--- src/rtl/counter_ctrl_pkg.sv ---
// counter_ctrl_pkg
// Shared types and constants for the counter sequencer: FSM state
// encoding, direction levels and the event-priority slot of each button
// (a lower index wins when several events land in the same cycle).
package counter_ctrl_pkg;

  typedef enum logic [2:0] {
    ST_IDLE  = 3'd0,
    ST_RUN   = 3'd1,
    ST_PAUSE = 3'd2,
    ST_CLEAR = 3'd3,
    ST_LOAD  = 3'd4
  } state_e;

  localparam logic DIR_UP   = 1'b0;
  localparam logic DIR_DOWN = 1'b1;

  localparam int EV_CLR  = 0;
  localparam int EV_LOAD = 1;
  localparam int EV_DIR  = 2;
  localparam int EV_RUN  = 3;
  localparam int NUM_EV  = 4;

endpackage

--- src/rtl/btn_debounce.sv ---
// btn_debounce
// Cleans one raw board button: 2-flop synchronizer, then a debounce
// counter, then a one-cycle rising-edge pulse of the debounced level.
// A stable press shows up on rise 2+DB_CYCLES+1 cycles later.
// Ports:
//   clk      system clock
//   clr_n    asynchronous active-low reset
//   btn_raw  raw button, active high, asynchronous to clk
//   rise     one-cycle pulse on the debounced level going 0->1
module btn_debounce #(
  parameter int DB_CYCLES = 1_000_000
) (
  input  logic clk,
  input  logic clr_n,
  input  logic btn_raw,
  output logic rise
);

  localparam int CW = $clog2(DB_CYCLES + 1);
  localparam logic [CW-1:0] CNT_LAST = CW'(DB_CYCLES - 1);

  logic          sync1_q, sync2_q;
  logic          db_q, db_d;
  logic          db_prev_q;
  logic [CW-1:0] count_q, count_d;

  // The count only advances while the synced input disagrees with the
  // debounced level; any agreeing cycle restarts the run.
  always_comb begin
    db_d    = db_q;
    count_d = '0;
    if (sync2_q != db_q) begin
      if (count_q == CNT_LAST) begin
        db_d    = ~db_q;
        count_d = '0;
      end else begin
        count_d = count_q + CW'(1);
      end
    end
  end

  always_ff @(posedge clk or negedge clr_n) begin
    if (!clr_n) begin
      sync1_q   <= 1'b0;
      sync2_q   <= 1'b0;
      db_q      <= 1'b0;
      db_prev_q <= 1'b0;
      count_q   <= '0;
    end else begin
      sync1_q   <= btn_raw;
      sync2_q   <= sync1_q;
      db_q      <= db_d;
      db_prev_q <= db_q;
      count_q   <= count_d;
    end
  end

  assign rise = db_q & ~db_prev_q;

endmodule

--- src/rtl/counter_ctrl.sv ---
// counter_ctrl
// Sequencer for the up/down counter datapath. Debounces the four board
// buttons, applies clr > load > dir > run priority and drives single-cycle
// clear/load/step commands plus the direction level.
// Optional feature macro: COUNTER_CTRL_AUTO_RELOAD_EN -- when defined, a
// tick in RUN with cnt_q at its terminal value reloads the last preset
// instead of stepping.
// Ports:
//   clk, clr_n                        clock, async active-low reset
//   btn_clr/btn_load/btn_dir/btn_run  raw buttons, active high
//   sw_data                           preset switches, sampled on load
//   cnt_q                             counter value (auto-reload only)
//   cnt_clr, cnt_load, cnt_step       one-cycle commands
//   load_data                         value for cnt_load, held otherwise
//   cnt_dir                           0=up, 1=down
//   running                           high while in RUN
//
// state    | meaning
// ST_IDLE  | stopped, prescaler cleared
// ST_RUN   | prescaler counting, cnt_step on each wrap
// ST_PAUSE | stopped, prescaler holds its value
// ST_CLEAR | one cycle, cnt_clr=1, then IDLE
// ST_LOAD  | one cycle, cnt_load=1, back to RUN or PAUSE
module counter_ctrl
  import counter_ctrl_pkg::*;
#(
  parameter int WIDTH     = 8,
  parameter int TICK_DIV  = 50_000_000,
  parameter int DB_CYCLES = 1_000_000
) (
  input  logic             clk,
  input  logic             clr_n,
  input  logic             btn_clr,
  input  logic             btn_load,
  input  logic             btn_dir,
  input  logic             btn_run,
  input  logic [WIDTH-1:0] sw_data,
  input  logic [WIDTH-1:0] cnt_q,
  output logic             cnt_clr,
  output logic             cnt_load,
  output logic [WIDTH-1:0] load_data,
  output logic             cnt_step,
  output logic             cnt_dir,
  output logic             running
);

  localparam int PW = (TICK_DIV > 1) ? $clog2(TICK_DIV) : 1;
  localparam logic [PW-1:0] PRESC_LAST = PW'(TICK_DIV - 1);

  logic [NUM_EV-1:0] ev;

  btn_debounce #(.DB_CYCLES(DB_CYCLES)) u_db_clr (
    .clk(clk), .clr_n(clr_n), .btn_raw(btn_clr), .rise(ev[EV_CLR])
  );
  btn_debounce #(.DB_CYCLES(DB_CYCLES)) u_db_load (
    .clk(clk), .clr_n(clr_n), .btn_raw(btn_load), .rise(ev[EV_LOAD])
  );
  btn_debounce #(.DB_CYCLES(DB_CYCLES)) u_db_dir (
    .clk(clk), .clr_n(clr_n), .btn_raw(btn_dir), .rise(ev[EV_DIR])
  );
  btn_debounce #(.DB_CYCLES(DB_CYCLES)) u_db_run (
    .clk(clk), .clr_n(clr_n), .btn_raw(btn_run), .rise(ev[EV_RUN])
  );

  state_e           state_q, state_d;
  logic             dir_q, dir_d;
  logic             ret_run_q, ret_run_d;
  logic [WIDTH-1:0] load_data_q, load_data_d;
  logic [PW-1:0]    presc_q, presc_d;
  logic             tick;
  logic             reload;

  always_comb begin
    state_d     = state_q;
    dir_d       = dir_q;
    ret_run_d   = ret_run_q;
    load_data_d = load_data_q;
    presc_d     = presc_q;

    case (state_q)
      ST_RUN:            presc_d = (presc_q == PRESC_LAST) ? '0 : presc_q + PW'(1);
      ST_PAUSE, ST_LOAD: presc_d = presc_q;
      default:           presc_d = '0;
    endcase

    case (state_q)
      ST_CLEAR: state_d = ST_IDLE;
      ST_LOAD:  state_d = ret_run_q ? ST_RUN : ST_PAUSE;
      default:  state_d = state_q;
    endcase

    // Only the highest-priority event of the cycle is considered; if it
    // does not apply in the current state the lower ones are still dropped.
    if (ev[EV_CLR]) begin
      state_d = ST_CLEAR;
      dir_d   = DIR_UP;
    end else if (ev[EV_LOAD]) begin
      if (state_q != ST_CLEAR) begin
        state_d     = ST_LOAD;
        load_data_d = sw_data;
        // A re-load while already in LOAD keeps the original return target.
        if (state_q != ST_LOAD) ret_run_d = (state_q == ST_RUN);
      end
    end else if (ev[EV_DIR]) begin
      dir_d = (dir_q == DIR_UP) ? DIR_DOWN : DIR_UP;
    end else if (ev[EV_RUN]) begin
      case (state_q)
        ST_IDLE, ST_PAUSE: state_d = ST_RUN;
        ST_RUN:            state_d = ST_PAUSE;
        default:           ;
      endcase
    end
  end

  always_ff @(posedge clk or negedge clr_n) begin
    if (!clr_n) begin
      state_q     <= ST_IDLE;
      dir_q       <= DIR_UP;
      ret_run_q   <= 1'b0;
      load_data_q <= '0;
      presc_q     <= '0;
    end else begin
      state_q     <= state_d;
      dir_q       <= dir_d;
      ret_run_q   <= ret_run_d;
      load_data_q <= load_data_d;
      presc_q     <= presc_d;
    end
  end

  assign tick = (state_q == ST_RUN) && (presc_q == PRESC_LAST);

`ifdef COUNTER_CTRL_AUTO_RELOAD_EN
  logic [WIDTH-1:0] preset_q, preset_d;
  logic             at_terminal;

  always_comb begin
    preset_d = preset_q;
    if (state_q == ST_LOAD) preset_d = load_data_q;
  end

  always_ff @(posedge clk or negedge clr_n) begin
    if (!clr_n) preset_q <= '0;
    else        preset_q <= preset_d;
  end

  assign at_terminal = (dir_q == DIR_UP) ? (cnt_q == '1) : (cnt_q == '0);
  assign reload      = tick & at_terminal;
  assign load_data   = reload ? preset_q : load_data_q;
`else
  logic unused_cnt_q;
  assign unused_cnt_q = ^cnt_q;
  assign reload       = 1'b0;
  assign load_data    = load_data_q;
`endif

  // CLEAR/LOAD are never RUN, so a tick cannot overlap those pulses.
  assign cnt_step = tick & ~reload;
  assign cnt_load = (state_q == ST_LOAD) | reload;
  assign cnt_clr  = (state_q == ST_CLEAR);
  assign cnt_dir  = dir_q;
  assign running  = (state_q == ST_RUN);

endmodule

--- config.mk ---
export PLATFORM = ihp-sg13g2
export DESIGN_NAME = counter_ctrl
export DESIGN_NICKNAME = d
export VERILOG_FILES = /design/src/rtl/counter_ctrl_pkg.sv /design/src/rtl/btn_debounce.sv /design/src/rtl/counter_ctrl.sv
export SDC_FILE = /design/constraint.sdc
export NUM_CORES = 1
export LEC_CHECK = 0
export ABC_AREA = 1
export BUFFER_PORTS_ARGS = -buffer_cell sg13g2_buf_1
export CORE_MARGIN = 18
export CORE_UTILIZATION = 45
export CTS_CLUSTER_DIAMETER = 120
export DETAILED_ROUTE_END_ITERATION = 16
export GPL_ROUTABILITY_DRIVEN = 0
export MAX_ROUTING_LAYER = Metal4
export PLACE_DENSITY_LB_ADDON = 0.15
export SLEW_MARGIN = 20
export SYNTH_ARGS = -nofsm -noshare
export SYNTH_HDL_FRONTEND = slang
export SYNTH_HIERARCHICAL = 1
export SYNTH_SLANG_ARGS = --single-unit
--- constraint.sdc ---
create_clock -name clk -period 1.5 [get_ports clk]
set_input_delay 0.45 -clock clk [delete_from_list [all_inputs] [get_ports clk]]
set_output_delay 0.45 -clock clk [all_outputs]
set_load 0.01 [all_outputs]
### Yosys cells after proc, flatten, opt, wreduce, memory -nomap -nowiden

Cells that the tools add are included.

* output and inout port bits: 13
* input port bits: 22
* register bits: 135

* reductions and logical operators: 12
* mux-type cells: 22
* equal/unequal tests: 16
* $add $sub $neg: 5
* bitwise gates (word level): 13

Operators by type and width (count)
* two-way mux 20 bit: 8
* adder 20 x 1 -> 20 bit (second input constant): 4
* equality test 20 bit (second input constant): 4
* one-hot mux 26 bit (2 select lines): 1
* adder 26 x 1 -> 26 bit (second input constant): 1
* equality test 26 bit (second input constant): 1
* two-way mux 26 bit: 1
* two-way mux 3 bit: 5
* one-hot mux 3 bit (2 select lines): 2
* AND reduction 2 bit: 5
* inverter 1 bit: 9
* equality test 3 x 2 -> 1 bit (second input constant): 2
* bitwise AND 1 bit: 4
* two-way mux 1 bit: 4
* != test 1 bit: 4
* AND reduction 4 bit: 1
* OR reduction 2 bit: 2
* equality test 3 x 1 -> 1 bit (second input constant): 1
* equality test 3 bit (second input constant): 1
* zero test 3 bit: 1
* != test 3 x 2 -> 1 bit (second input constant): 1
* != test 3 bit (second input constant): 1
* AND reduction 3 bit: 1
* two-way mux 2 bit: 1
* other kinds (3): 3

### Logic depth before layout (Yosys ltp)

Gate-level depths: netlist (run 1).

* word-level depth: 7
* mapped depth: 12

### Hierarchy

The synthesis (run 1) kept the hierarchy.

Modules (own cells, without submodules)
* btn_debounce: area each 1930.5 sq um, instances 4, cells each 114
* counter_ctrl: area each 3598.0 sq um, instances 1, cells each 235

### Worst setup path before layout (run 1)

OpenSTA, ideal clock, no wires.

* kind: register -> register
* from: register u_db_clr.count_q[2]
* to: register u_db_clr.count_q[18]
* slack: -0.062 ns
* path buffers: 0
* period minus slack after synthesis: 1.562 ns
* cell stages (with the launch flop): 12
* library setup time: 0.118 ns
* data required time: 1.382 ns
* data arrival time: 1.444 ns
* path through: dfrbpq_1 > inv_8 > nor3_2 > nand4_1 > nor3_2 > nand3_1 > nor3_2 > nand3_1 > nor3_2 > and2_1 > nor2_1 > nor2_2

* word-level cells in the longest chain between the ends: 3
* elaborated cells between the ends (all ways): 4
* those cells by class: 1 x add/sub; 1 x eq/ne; 2 x mux

RTL lines
* from (decl): RTL line btn_debounce.sv:25 `logic [CW-1:0] count_q, count_d;`
* from (signal assigned): RTL line btn_debounce.sv:54 `count_q <= count_d;`
* adder 20 x 1 -> 20 bit or equality test 20 bit (tied branches): RTL line btn_debounce.sv:37, btn_debounce.sv:33
* two-way mux 20 bit (*): RTL line btn_debounce.sv:33 `if (count_q == CNT_LAST) begin`
* two-way mux 20 bit (*): RTL line btn_debounce.sv:32 `if (sync2_q != db_q) begin`
* net u_db_clr.count_d[18]: RTL line btn_debounce.sv:25

The timed path passes the listed nets; every way through them passes the cells marked *.
A chain may end at the register's enable or synchronous reset.

### Final worst setup path (run 1)

* from: register presc_q[1]
* to: output port cnt_step

* word-level cells in the longest chain between the ends: 2

RTL lines
* from (decl): RTL line counter_ctrl.sv:69 `logic [PW-1:0] presc_q, presc_d;`
* from (signal assigned): RTL line counter_ctrl.sv:127 `presc_q <= presc_d;`
* equality test 26 bit: RTL line counter_ctrl.sv:131 `assign tick = (state_q == ST_RUN) && (presc_q == PRESC_LAST);`
* logical AND 1 bit: RTL line counter_ctrl.sv:131
* to (decl): RTL line counter_ctrl.sv:42 `output logic cnt_step,`

Every way passes these cells.

==> results.md, run 1 <==
* Status: finished with violations
* Violated checks: max-fanout violations, negative setup slack
* Most Used Layer, Global Route: Metal2
* DP HPWL at 12270 um
* Largest net degree at the start of global routing at 17
* Worst Hold Margin at 164.9 ps
* Internal power at 8.171 mW
* Post-route ant nets at 0
* H-tree Lvls at 5
* Global-route wire length before repair at 29480 um
* TritonCTS clock tree: built
* Metal3 usage at 0.1017
* Critical path launch point: presc_q[1]
* Total CTS buffers at 49
* Net switching power at 1.400 mW
* Unrepaired setup endpoints after global routing: yes
* Startpoint types: flop
* Critical Path Max Stage Delay at 180 ps
* R2r endpoint: u_db_clr/count_q[18]
* Die height at 194.6 um
* Ports at 35
* Critical Path Fanout Max at 2
* Number of max-slew violations in the final report at 0
* Worst R2R Path Depth at 11
* Sequential share of power at 0.515
* Max-fanout violation count at 1
* Worst Setup Path Type: flop to output port
* Commonest non-fill, non-tap cell in the layout: dfrbpq_1
* # port buffers at 26
* Rel. slew slack at 0.8750
* Fin area at 14280 um2
* Setup violators final at 9
* Final WL at 17530 um
* Site Rows at 41
* Clk sinks at 135
* PwrDens at 670.1 nW/um2
* Vias at 4900
* Placed Cells at 777
* Critical Path Sink: cnt_step
* Min-Delay Path Class: input port to flop
* F_max at 605.9 MHz
* Flip-flop and latch area at 6646 um2
* Static Leakage at 733.7 nW
* Clock transition at path regs at 30 ps
* Comb power frac at 0.018
* WP data required at 1050 ps
* Register bit total from synthesis at 135
* Share of cells above drive strength 1 at 0.2180
* Initial Utilization at 0.4625
* Crit. End Element: output port
* Diode count at 0
* YS warnings at 7
* Area of the multi-input gates at 4186 um2
* Root buf cell: buf_8
* Final std cells w/o fill at 876
* Seq/Total Area, Yosys at 0.5842
* Worst Tran Pin Value at 313.5 ps
* Metal4 Wirelength at 277 um
* Crit-path cells: nand2_2 > nor2_2 > buf_1 > nand2_2 > nor3_2 > nand4_1 > nor2_1 > buf_2
* Drc violations at 0
* Clock power frac at 0.467
* # fillers at 1267
* Setup Slack @ Placement at -26.08 ps
* Metal3 WL at 7502 um
* Number of global-route vias before repair at 5159
* P&R area growth vs syn at 26.19%
* Worst reg2reg setup slack at -70 ps
* Crit path max-delay cell type: dfrbpq_2
* Post-layout min period at 1650 ps
* R2r startpoint: u_db_clr/count_q[0]
* Switching Fraction at 0.1463
* Metal2 GRT Util at 0.1610
* Synth Instances at 691
* Via density at 5.594
* DR iter-0 viols at 187
* Hold_buf cts at 0
* Arr. time, crit path at 1200 ps
* Wirelength per Cell at 20.01 um
* Final-report hold violation count at 0
* Tap cells at 0
* DR pass1 iterations at 4
* Nets@finish at 891
* Maximum VDD drop at 9.004 mV
* Die area at 37870 um2
* Yosys cell types at 29
* Worst-Skew Late Latency at 370 ps
* Period utilization at 1.100
* GRT Resource Usage Total at 0.08886
* Die width at 194.6 um
* Core footprint at 24470 um2
* Post-route setup slack at -150.5 ps
* Total grt overflow at 0
* Most frequent cells in the layout: dfrbpq_1, nor2_1, inv_1
* Syn nets at 713
* Max cap viols at 0
* Clk_skew at 6.455 ps
* Cell mode on critical path: nand2_2
* Synthesized cell area at 11320 um2
* Post-DP Area at 12160 um2
* Routed length on Metal2 at 9750 um
* Initial antenna violation count at 0
* CTS Buffer Depth at 3
* Syn_area_per_cell at 16.38 um2
* Metal4 Usage GRT at 0
-- metal layers --
| metal | up-vias | share of wire |
|---|---|---|
| Metal5 | - | 0 |
| Metal4 | 0 | 0.016 |
| Metal3 | 44 | 0.43 |
| Metal1 | 2719 | - |
| Metal2 | 2137 | 0.56 |
-- area by class of cell --
cell class / instances / area share
Sequential cell: 135 / 0.4653
Multi-Input combinational cell: 435 / 0.2930
Clock buffer: 51 / 0.1063
Timing Repair Buffer: 134 / 0.08421
Inverter: 114 / 0.04852
Clock inverter: 7 / 0.002667
-- through the flow --
stage          setup TNS, ps  power (mW)    util
6_report              -594.9       9.572  0.5837
5_1_grt                -3430       9.832  0.5837
4_1_cts               -684.0       9.626  0.5691
3_5_place_dp          -62.25       5.132  0.4969
3_3_place_gp               0       5.127  0.4969
2_1_floorplan         -182.6       5.011       -
-- what timing repair did --
item | 4_1_cts | 5_1_grt
endpoints found under the setup margin | 11 | 41
setup buffers | 20 | 31
cloned | 0 | 0
resized for setup | 18 | 59
pin swaps | 11 | 28
-- power by group through the flow --
stage | clock network [mW] | logic, mW | registers, mW
after floorplan | 0 | 0.0443 | 4.97
after global placement | 0 | 0.163 | 4.96
after detailed placement | 0 | 0.167 | 4.97
after CTS | 4.53 | 0.168 | 4.93
after global routing | 4.71 | 0.189 | 4.93
final | 4.47 | 0.170 | 4.93
-- flip-flops by register name, summed over array words and instances (netlist names), 3 cells and up --
signal / flops
load_data: 8
u_db_load/count_q: 20
state_q: 3
u_db_dir/count_q: 20
u_db_run/count_q: 20
presc_q: 26
u_db_clr/count_q: 20
-- cells in the mapped netlist --
cell type	number	area, um2
nor2_2	6	65.32
a21oi_2	1	14.52
nand3_1	28	254.0
xnor2_1	1	14.52
inv_1	108	587.9
and2_1	9	81.65
and3_1	3	38.10
nor4_2	1	21.77
nor2b_2	1	12.70
buf_1	7	50.80
xor2_1	4	58.06
a21o_1	1	12.70
nor3_1	81	734.8
nand2_1	60	435.5
nor4_1	7	76.20
nand2_2	7	76.20
nand2b_1	7	63.50
inv_2	2	14.52
inv_8	4	72.58
nor3_2	18	293.9
mux2_1	12	217.7
a21oi_1	16	145.2
nand3b_1	2	25.40
nor2b_1	4	36.29
o21ai_1	24	217.7
nor2_1	128	929.0
nand4_1	13	141.5
dfrbpq_1	135	6613
a221oi_1	1	14.52
-- worst min path at each step --
stage                       from                end  depth (start not counted)
4_1_cts                  btn_dir   u_db_dir/sync1_q                          1
3_5_place_dp   u_db_load/sync1_q  u_db_load/sync2_q                          0
5_1_grt                  btn_dir   u_db_dir/sync1_q                          1
2_1_floorplan   u_db_clr/sync1_q   u_db_clr/sync2_q                          0
6_report                 btn_run   u_db_run/sync1_q                          1
3_3_place_gp   u_db_load/sync1_q  u_db_load/sync2_q                          0
-- cells by family (layout without fill, tap and decap cells) --
group           after synthesis  in the layout  share of synthesized area
simple gates                375            375                     0.2903
flops                       135            135                     0.5842
buf+inv                     121            306                    0.06411
compound gates               43             43                    0.03574
mux                          12             12                    0.01923
xor+xnor                      5              5                   0.006411
-- critical path: cells and delay by family, from the launching register on --
| kind | cells | cell delay (ps) |
|---|---|---|
| DFF | 1 | 180 |
| buffers and inverters | 2 | 190 |
| and+or+nand+nor | 6 | 460 |
Note: power is estimated with default switching activity, not from simulation.
==> run 2, diff against run 1 <==
Settings changed: CORE_UTILIZATION 45 to 38.
==> results.md, run 2 (synthesized netlist as in run 1, its figures left out) <==
* Worst reg2reg setup slack at -80 ps (about the same)
* Drc violations at 0 (unchanged)
* Nets@finish at 916 (+2.8%)
* PwrDens at 665.8 nW/um2 (-0.64%)
* Share of cells above drive strength 1 at 0.2242 (+0.006159)
* # port buffers at 26 (unchanged)
* DR iter-0 viols at 192 (+2.7%)
* DR pass1 iterations at 4 (unchanged)
* Post-route setup slack at -122.1 ps (+28.36 ps)
* Hold path cells at 1 (unchanged)
* Site Rows at 45 (+9.8%)
* Min-Delay Path Class: input port to flop
* Via density at 5.618 (+0.44%)
* Commonest non-fill, non-tap cell in the layout: buf_1
* Period utilization at 1.081 (-0.01891)
* DP HPWL at 12930 um (+5.4%)
* Startpoint types: flop
* Status: finished with violations
* Largest register by flop count: presc_q
* Most frequent cells in the layout: buf_1, nor2_1, dfrbpq_1
* Tap cells at 0 (unchanged)
* Unrepaired setup endpoints after global routing: yes
* Root buf cell: buf_8
* Worst R2R Path Depth at 13 (+2)
* Die width at 208.6 um (+7.2%)
* Ports at 35 (unchanged)
* Total CTS buffers at 49 (unchanged)
* GRT Resource Usage Total at 0.08121 (-0.007652)
* Setup violators final at 15 (+6)
* Final-report hold violation count at 0 (unchanged)
* Number of max-slew violations in the final report at 0 (unchanged)
* Violated checks: max-fanout violations, negative setup slack
* R2r endpoint: presc_q[21]
* Global-route wire length before repair at 30150 um (+2.3%)
* Hold_buf cts at 0 (unchanged)
* Max-fanout violation count at 1 (unchanged)
* Core footprint at 29310 um2 (+20%)
* P&R area growth vs syn at 27.07%
* Clk_skew at 8.010 ps (+1.554 ps)
* F_max at 616.5 MHz (+1.7%)
* Final WL at 19030 um (+8.6%)
* R2r startpoint: presc_q[2]
* Post-route ant nets at 0 (unchanged)
* Number of global-route vias before repair at 5133 (-0.50%)
* CTS Buffer Depth at 3 (unchanged)
* Largest net degree at the start of global routing at 17 (unchanged)
* TritonCTS clock tree: built
* Min-delay src: btn_load
* Final core occ at 0.4907 (-0.09291)
* Die height at 208.6 um (+7.2%)
* Clk sinks at 135 (unchanged)
* Setup TNS at -663.2 ps (-68.31 ps)
* Total grt overflow at 0 (unchanged)
* Worst Setup Path Type: flop to output port
* Vias at 5062 (+3.3%)
* H-tree Lvls at 5 (unchanged)
* Die area at 43510 um2 (+15%)
* Post-layout min period at 1622 ps (-28.36 ps)
* Worst Tran Pin Value at 245.6 ps (-67.89 ps)
* Critical Path Fanout Max at 2 (unchanged)
* Hold EP: u_db_load/sync1_q
* Maximum VDD drop at 9.760 mV (+8.4%)
* Initial antenna violation count at 0 (unchanged)
* Static Leakage at 1004 nW (+37%)
* Worst Hold Margin at 163.5 ps (-1.325 ps)
* WP data required at 1050 ps (about the same)
* Diode count at 0 (unchanged)
* Wirelength per Cell at 21.12 um (+5.5%)
* Max FFs per register at 26 (unchanged)
* Max cap viols at 0 (unchanged)
* Initial Utilization at 0.3862 (-0.07633)
* Critical path launch point: presc_q[9]
* Arr. time, crit path at 1170 ps (-30 ps)
* Crit. End Element: output port
* Rel. slew slack at 0.9020 (+0.02708)
* Clock transition at path regs at 20 ps (about the same)
* Worst-Skew Late Latency at 370 ps (about the same)
run 2: cell count changes in the layout (fill, tap and decap cells not counted), moves of 4 or more:
cell	change
buf_2	+8
dfrbpq_2	+8
buf_4	-5
buf_8	-6
buf_1	+28
nor2_2	+4
dfrbpq_1	-8
nor2_1	-4
run 2: critical path: stages (launching register included):
cell and delay (ps):
dfrbpq_2 180, inv_1 40, nand4_1 130, nor3_2 130
nand4_1 130, nor2_1 90, buf_2 100
run 2: how the worst max path moves through the flow:
stage	endpoint	cells after the start
floorplan	u_db_clr/count_q[18]	11
global placement	u_db_clr/count_q[18]	11
detailed placement	u_db_load/count_q[19]	11
CTS	cnt_step	6
global route	cnt_step	7
finish	cnt_step	6
run 2: layout make-up:
class                           count  area, um2
Multi-Input combinational cell    435       4206
Fill cell                        1749      14930
Clock inverter                      7      38.10
Sequential cell                   135       6661
Clock buffer                       51       1519
Inverter                          114      696.7
Timing Repair Buffer              159       1265
run 2: report_power, final:
part | switching [mW] | internal (mW)
clock | 1.31 | 3.19
combinational | 0.0979 | 0.0523
sequential | 0.0180 | 4.91
run 2: routing by layer:
layer | global-route usage | vias to the layer above | routed length [um]
Metal3 | 0.09329 | 62 | 7826
Metal2 | 0.1471 | 2232 | 10860
Metal1 | - | 2768 | -
Metal4 | 0 | 0 | 348
Metal5 | - | - | 0
run 2: what timing repair did:
| action | 4_1_cts | 5_1_grt |
|---|---|---|
| endpoints found under the setup margin | 13 | 41 |
| setup buffers | 36 | 37 |
| pin swaps | 14 | 25 |
| resized for setup | 38 | 58 |
run 2: through the flow:
step                      cells  power [mW]  instance area (um2)  worst slack [ps]
after CTS                   877       9.640                13990            -154.1
after global routing        901       9.841                14380            -222.3
after detailed placement    783       5.112                12050            -55.84
after global placement      783       5.106                12050             27.69
after floorplan             691       5.011                11330            -32.77
final                       901       9.577                14380            -122.1
==> run 3, diff against run 2 <==
Settings changed: CORE_MARGIN 18 to 30, CORE_UTILIZATION 38 to 49, SYNTH_HIERARCHICAL 1 to unset.
==> results.md, run 3 <==
* Status: finished with violations
* Violated checks: max-fanout violations, negative setup slack
* Unrepaired setup endpoints after global routing: yes
* Core footprint at 22220 um2 (-24%)
* Worst Tran Pin Value at 352.9 ps (+107.3 ps)
* Site Rows at 39 (-13%)
* Yosys cell types at 27 (-6.9%)
* Critical Path Fanout Max at 5 (+3)
* CTS Buffer Depth at 3 (unchanged)
* DR iter-0 viols at 217 (+13%)
* Static Leakage at 576.9 nW (-43%)
* Period utilization at 1.181 (+0.09959)
* Setup violators final at 22 (+7)
* Register bit total from synthesis at 135 (unchanged)
* GRT Resource Usage Total at 0.07879 (-0.002426)
* Initial Utilization at 0.5031 (+0.1169)
* Vias at 5241 (+3.5%)
* Max cap viols at 0 (unchanged)
* Post-route ant nets at 0 (unchanged)
* Area share of the largest cell type after synthesis at 0.5916 (+0.007398)
* Die area at 44540 um2 (+2.4%)
* Arr. time, crit path at 1320 ps (+150 ps)
* Rel. slew slack at 0.8592 (-0.04281)
* Drc violations at 0 (unchanged)
* Initial antenna violation count at 0 (unchanged)
* DR pass1 iterations at 5 (+1)
* Wirelength per Cell at 20.30 um (-3.9%)
* H-tree Lvls at 5 (unchanged)
* WP data required at 1050 ps (about the same)
* Startpoint types: flop
* Max-fanout violation count at 1 (unchanged)
* Syn_area_per_cell at 16.37 um2 (about the same)
* Number of max-slew violations in the final report at 0 (unchanged)
* Seq/Total Area, Yosys at 0.5916 (+0.007398)
* Synth Instances at 683 (-1.2%)
* Die height at 211.0 um (+1.2%)
* Largest net degree at the start of global routing at 17 (unchanged)
* F_max at 564.5 MHz (-8.4%)
* Clock transition at path regs at 20 ps (about the same)
* Worst Setup Path Type: flop to output port
* Ys flop type: dfrbpq_1
* Placed Cells at 799 (+2.0%)
* Crit path max-delay cell type: nand4_1
* Critical Path Max Stage Delay at 190 ps (about the same)
* Min-Delay Path Class: input port to flop
* Post-layout min period at 1771 ps (+149.4 ps)
* Global-route wire length before repair at 31050 um (+3.0%)
* Nets@finish at 946 (+3.3%)
* PwrDens at 653.8 nW/um2 (-1.8%)
* Clk_skew at 7.684 ps (-0.3252 ps)
* Diode count at 0 (unchanged)
* Root buf cell: buf_8
* Total CTS buffers at 49 (unchanged)
* Top-count cell post-synth: dfrbpq_1
* TritonCTS clock tree: built
* DP HPWL at 12680 um (-1.9%)
* Final WL at 18880 um (-0.82%)
* Max FFs per register at 26 (unchanged)
* Total grt overflow at 0 (unchanged)
* Worst-Skew Late Latency at 370 ps (about the same)
* Die width at 211.0 um (+1.2%)
* Crit. End Element: output port
* Ports at 35 (unchanged)
* Final core occ at 0.6580 (+0.1673)
* Final-report hold violation count at 0 (unchanged)
* Share of cells above drive strength 1 at 0.2022 (-0.02204)
* Crit-path cells: inv_1 > nand4_1 > nor4_2 > nand3_1 > nor2_2 > buf_2
* Largest area contributor in the netlist: dfrbpq_1
* Most frequent cells after synthesis: dfrbpq_1, nor2_1, inv_1
* Setup TNS at -2078 ps (-1415 ps)
* Commonest non-fill, non-tap cell in the layout: buf_1
* Most frequent cells in the layout: buf_1, dfrbpq_1, inv_1
* Final std cells w/o fill at 930 (+3.2%)
* Hold_buf cts at 0 (unchanged)
* Largest register by flop count: presc_q
* Synthesized cell area at 11180 um2 (-1.3%)
* Tap cells at 0 (unchanged)
* Syn nets at 705 (-1.1%)
* Via density at 5.635 (+0.31%)
* Clk sinks at 135 (unchanged)
* P&R area growth vs syn at 30.79%
* Number of global-route vias before repair at 5360 (+4.4%)
* Post-route setup slack at -271.5 ps (-149.4 ps)
* YS warnings at 1 (-6)
* Top cells by area, synth: dfrbpq_1, nor2_1, nor3_1
* # port buffers at 26 (unchanged)
* Maximum VDD drop at 10.77 mV (+10%)
==> run 3: changes by cell type after synthesis, moves of 4 or more <==
cell	delta
and2_1	-5
inv_8	-4
nand2_1	+16
nand2b_1	-4
nor2_1	-11
nor2_2	-4
nor2b_1	+7
nor2b_2	+5
nor3_2	-5
nor4_1	+4
==> run 3: logic make-up (layout without fill, tap and decap cells) <==
| kind of cell | after synthesis | after routing | share of synthesized area |
|---|---|---|---|
| multiplexers | 11 | 11 | 0.01785 |
| buffers and inverters | 114 | 361 | 0.05681 |
| XOR/XNOR | 4 | 4 | 0.005194 |
| flip-flops | 135 | 135 | 0.5916 |
| AND/OR/NAND/NOR | 375 | 375 | 0.2915 |
| AO/OA/AOI/OAI | 44 | 44 | 0.03700 |
==> run 3: area by class of cell <==
cell class              instances  area, um2
fillers                      1052       7599
flip-flops and latches        135       6628
multi-input cells             434       4191
repair buffers                198       1647
clock buffers                  50       1511
inverters                     106      604.2
clock inverters                 7      38.10
==> run 3: worst paths after layout <==
path	start	endpoint	slack, ps	depth (start not counted)
setup / recovery	presc_q[18]	cnt_step	-270	6
hold / removal	btn_run	u_db_run.sync1_q	170	1
setup reg to reg	presc_q[1]	presc_q[22]	-180	15
hold reg to reg	u_db_dir.sync1_q	u_db_dir.sync2_q	190	0
max in group asynchronous	clr_n	u_db_clr.count_q[11]	690	3
min in group asynchronous	clr_n	u_db_run.count_q[0]	520	1
==> run 3: critical path: cells and delay by family (launching register included) <==
family	cells	cell delay, ps
buf+inv	2	210
flops	1	160
simple gates	4	580
==> run 3: what timing repair did <==
item / 4_1_cts / 5_1_grt
setup buffers: 68 / 35
endpoints found under the setup margin: 26 / 53
gates resized for setup: 21 / 69
pin swaps: 16 / 27
==> run 3: metrics by stage <==
step	power [mW]	setup slack, ps	hold slack (ps)	area (um2)
3_3_place_gp	5.108	-29.77	184.8	12160
4_1_cts	9.597	-203.5	150.3	14270
5_1_grt	9.807	-415.7	141.1	14620
3_5_place_dp	5.115	-76.54	186.1	12160
2_1_floorplan	5.001	-86.32	183.6	11210
6_report	9.559	-271.5	165.6	14620
==> run 3: power by group <==
| part | switching [mW] | total (mW) | internal (mW) |
|---|---|---|---|
| Sequential | 0.0114 | 4.92 | 4.91 |
| Clock | 1.30 | 4.48 | 3.18 |
| Combinational | 0.101 | 0.160 | 0.0585 |
==> run 3: metal layers <==
layer / routed length [um] / up-vias / track usage / share of wire
Metal2: 10760 / 2328 / 0.1464 / 0.57
Metal1: - / 2830 / - / -
Metal3: 7655 / 83 / 0.08719 / 0.41
Metal5: 0 / - / - / 0
Metal4: 464 / 0 / 0.0004873 / 0.025
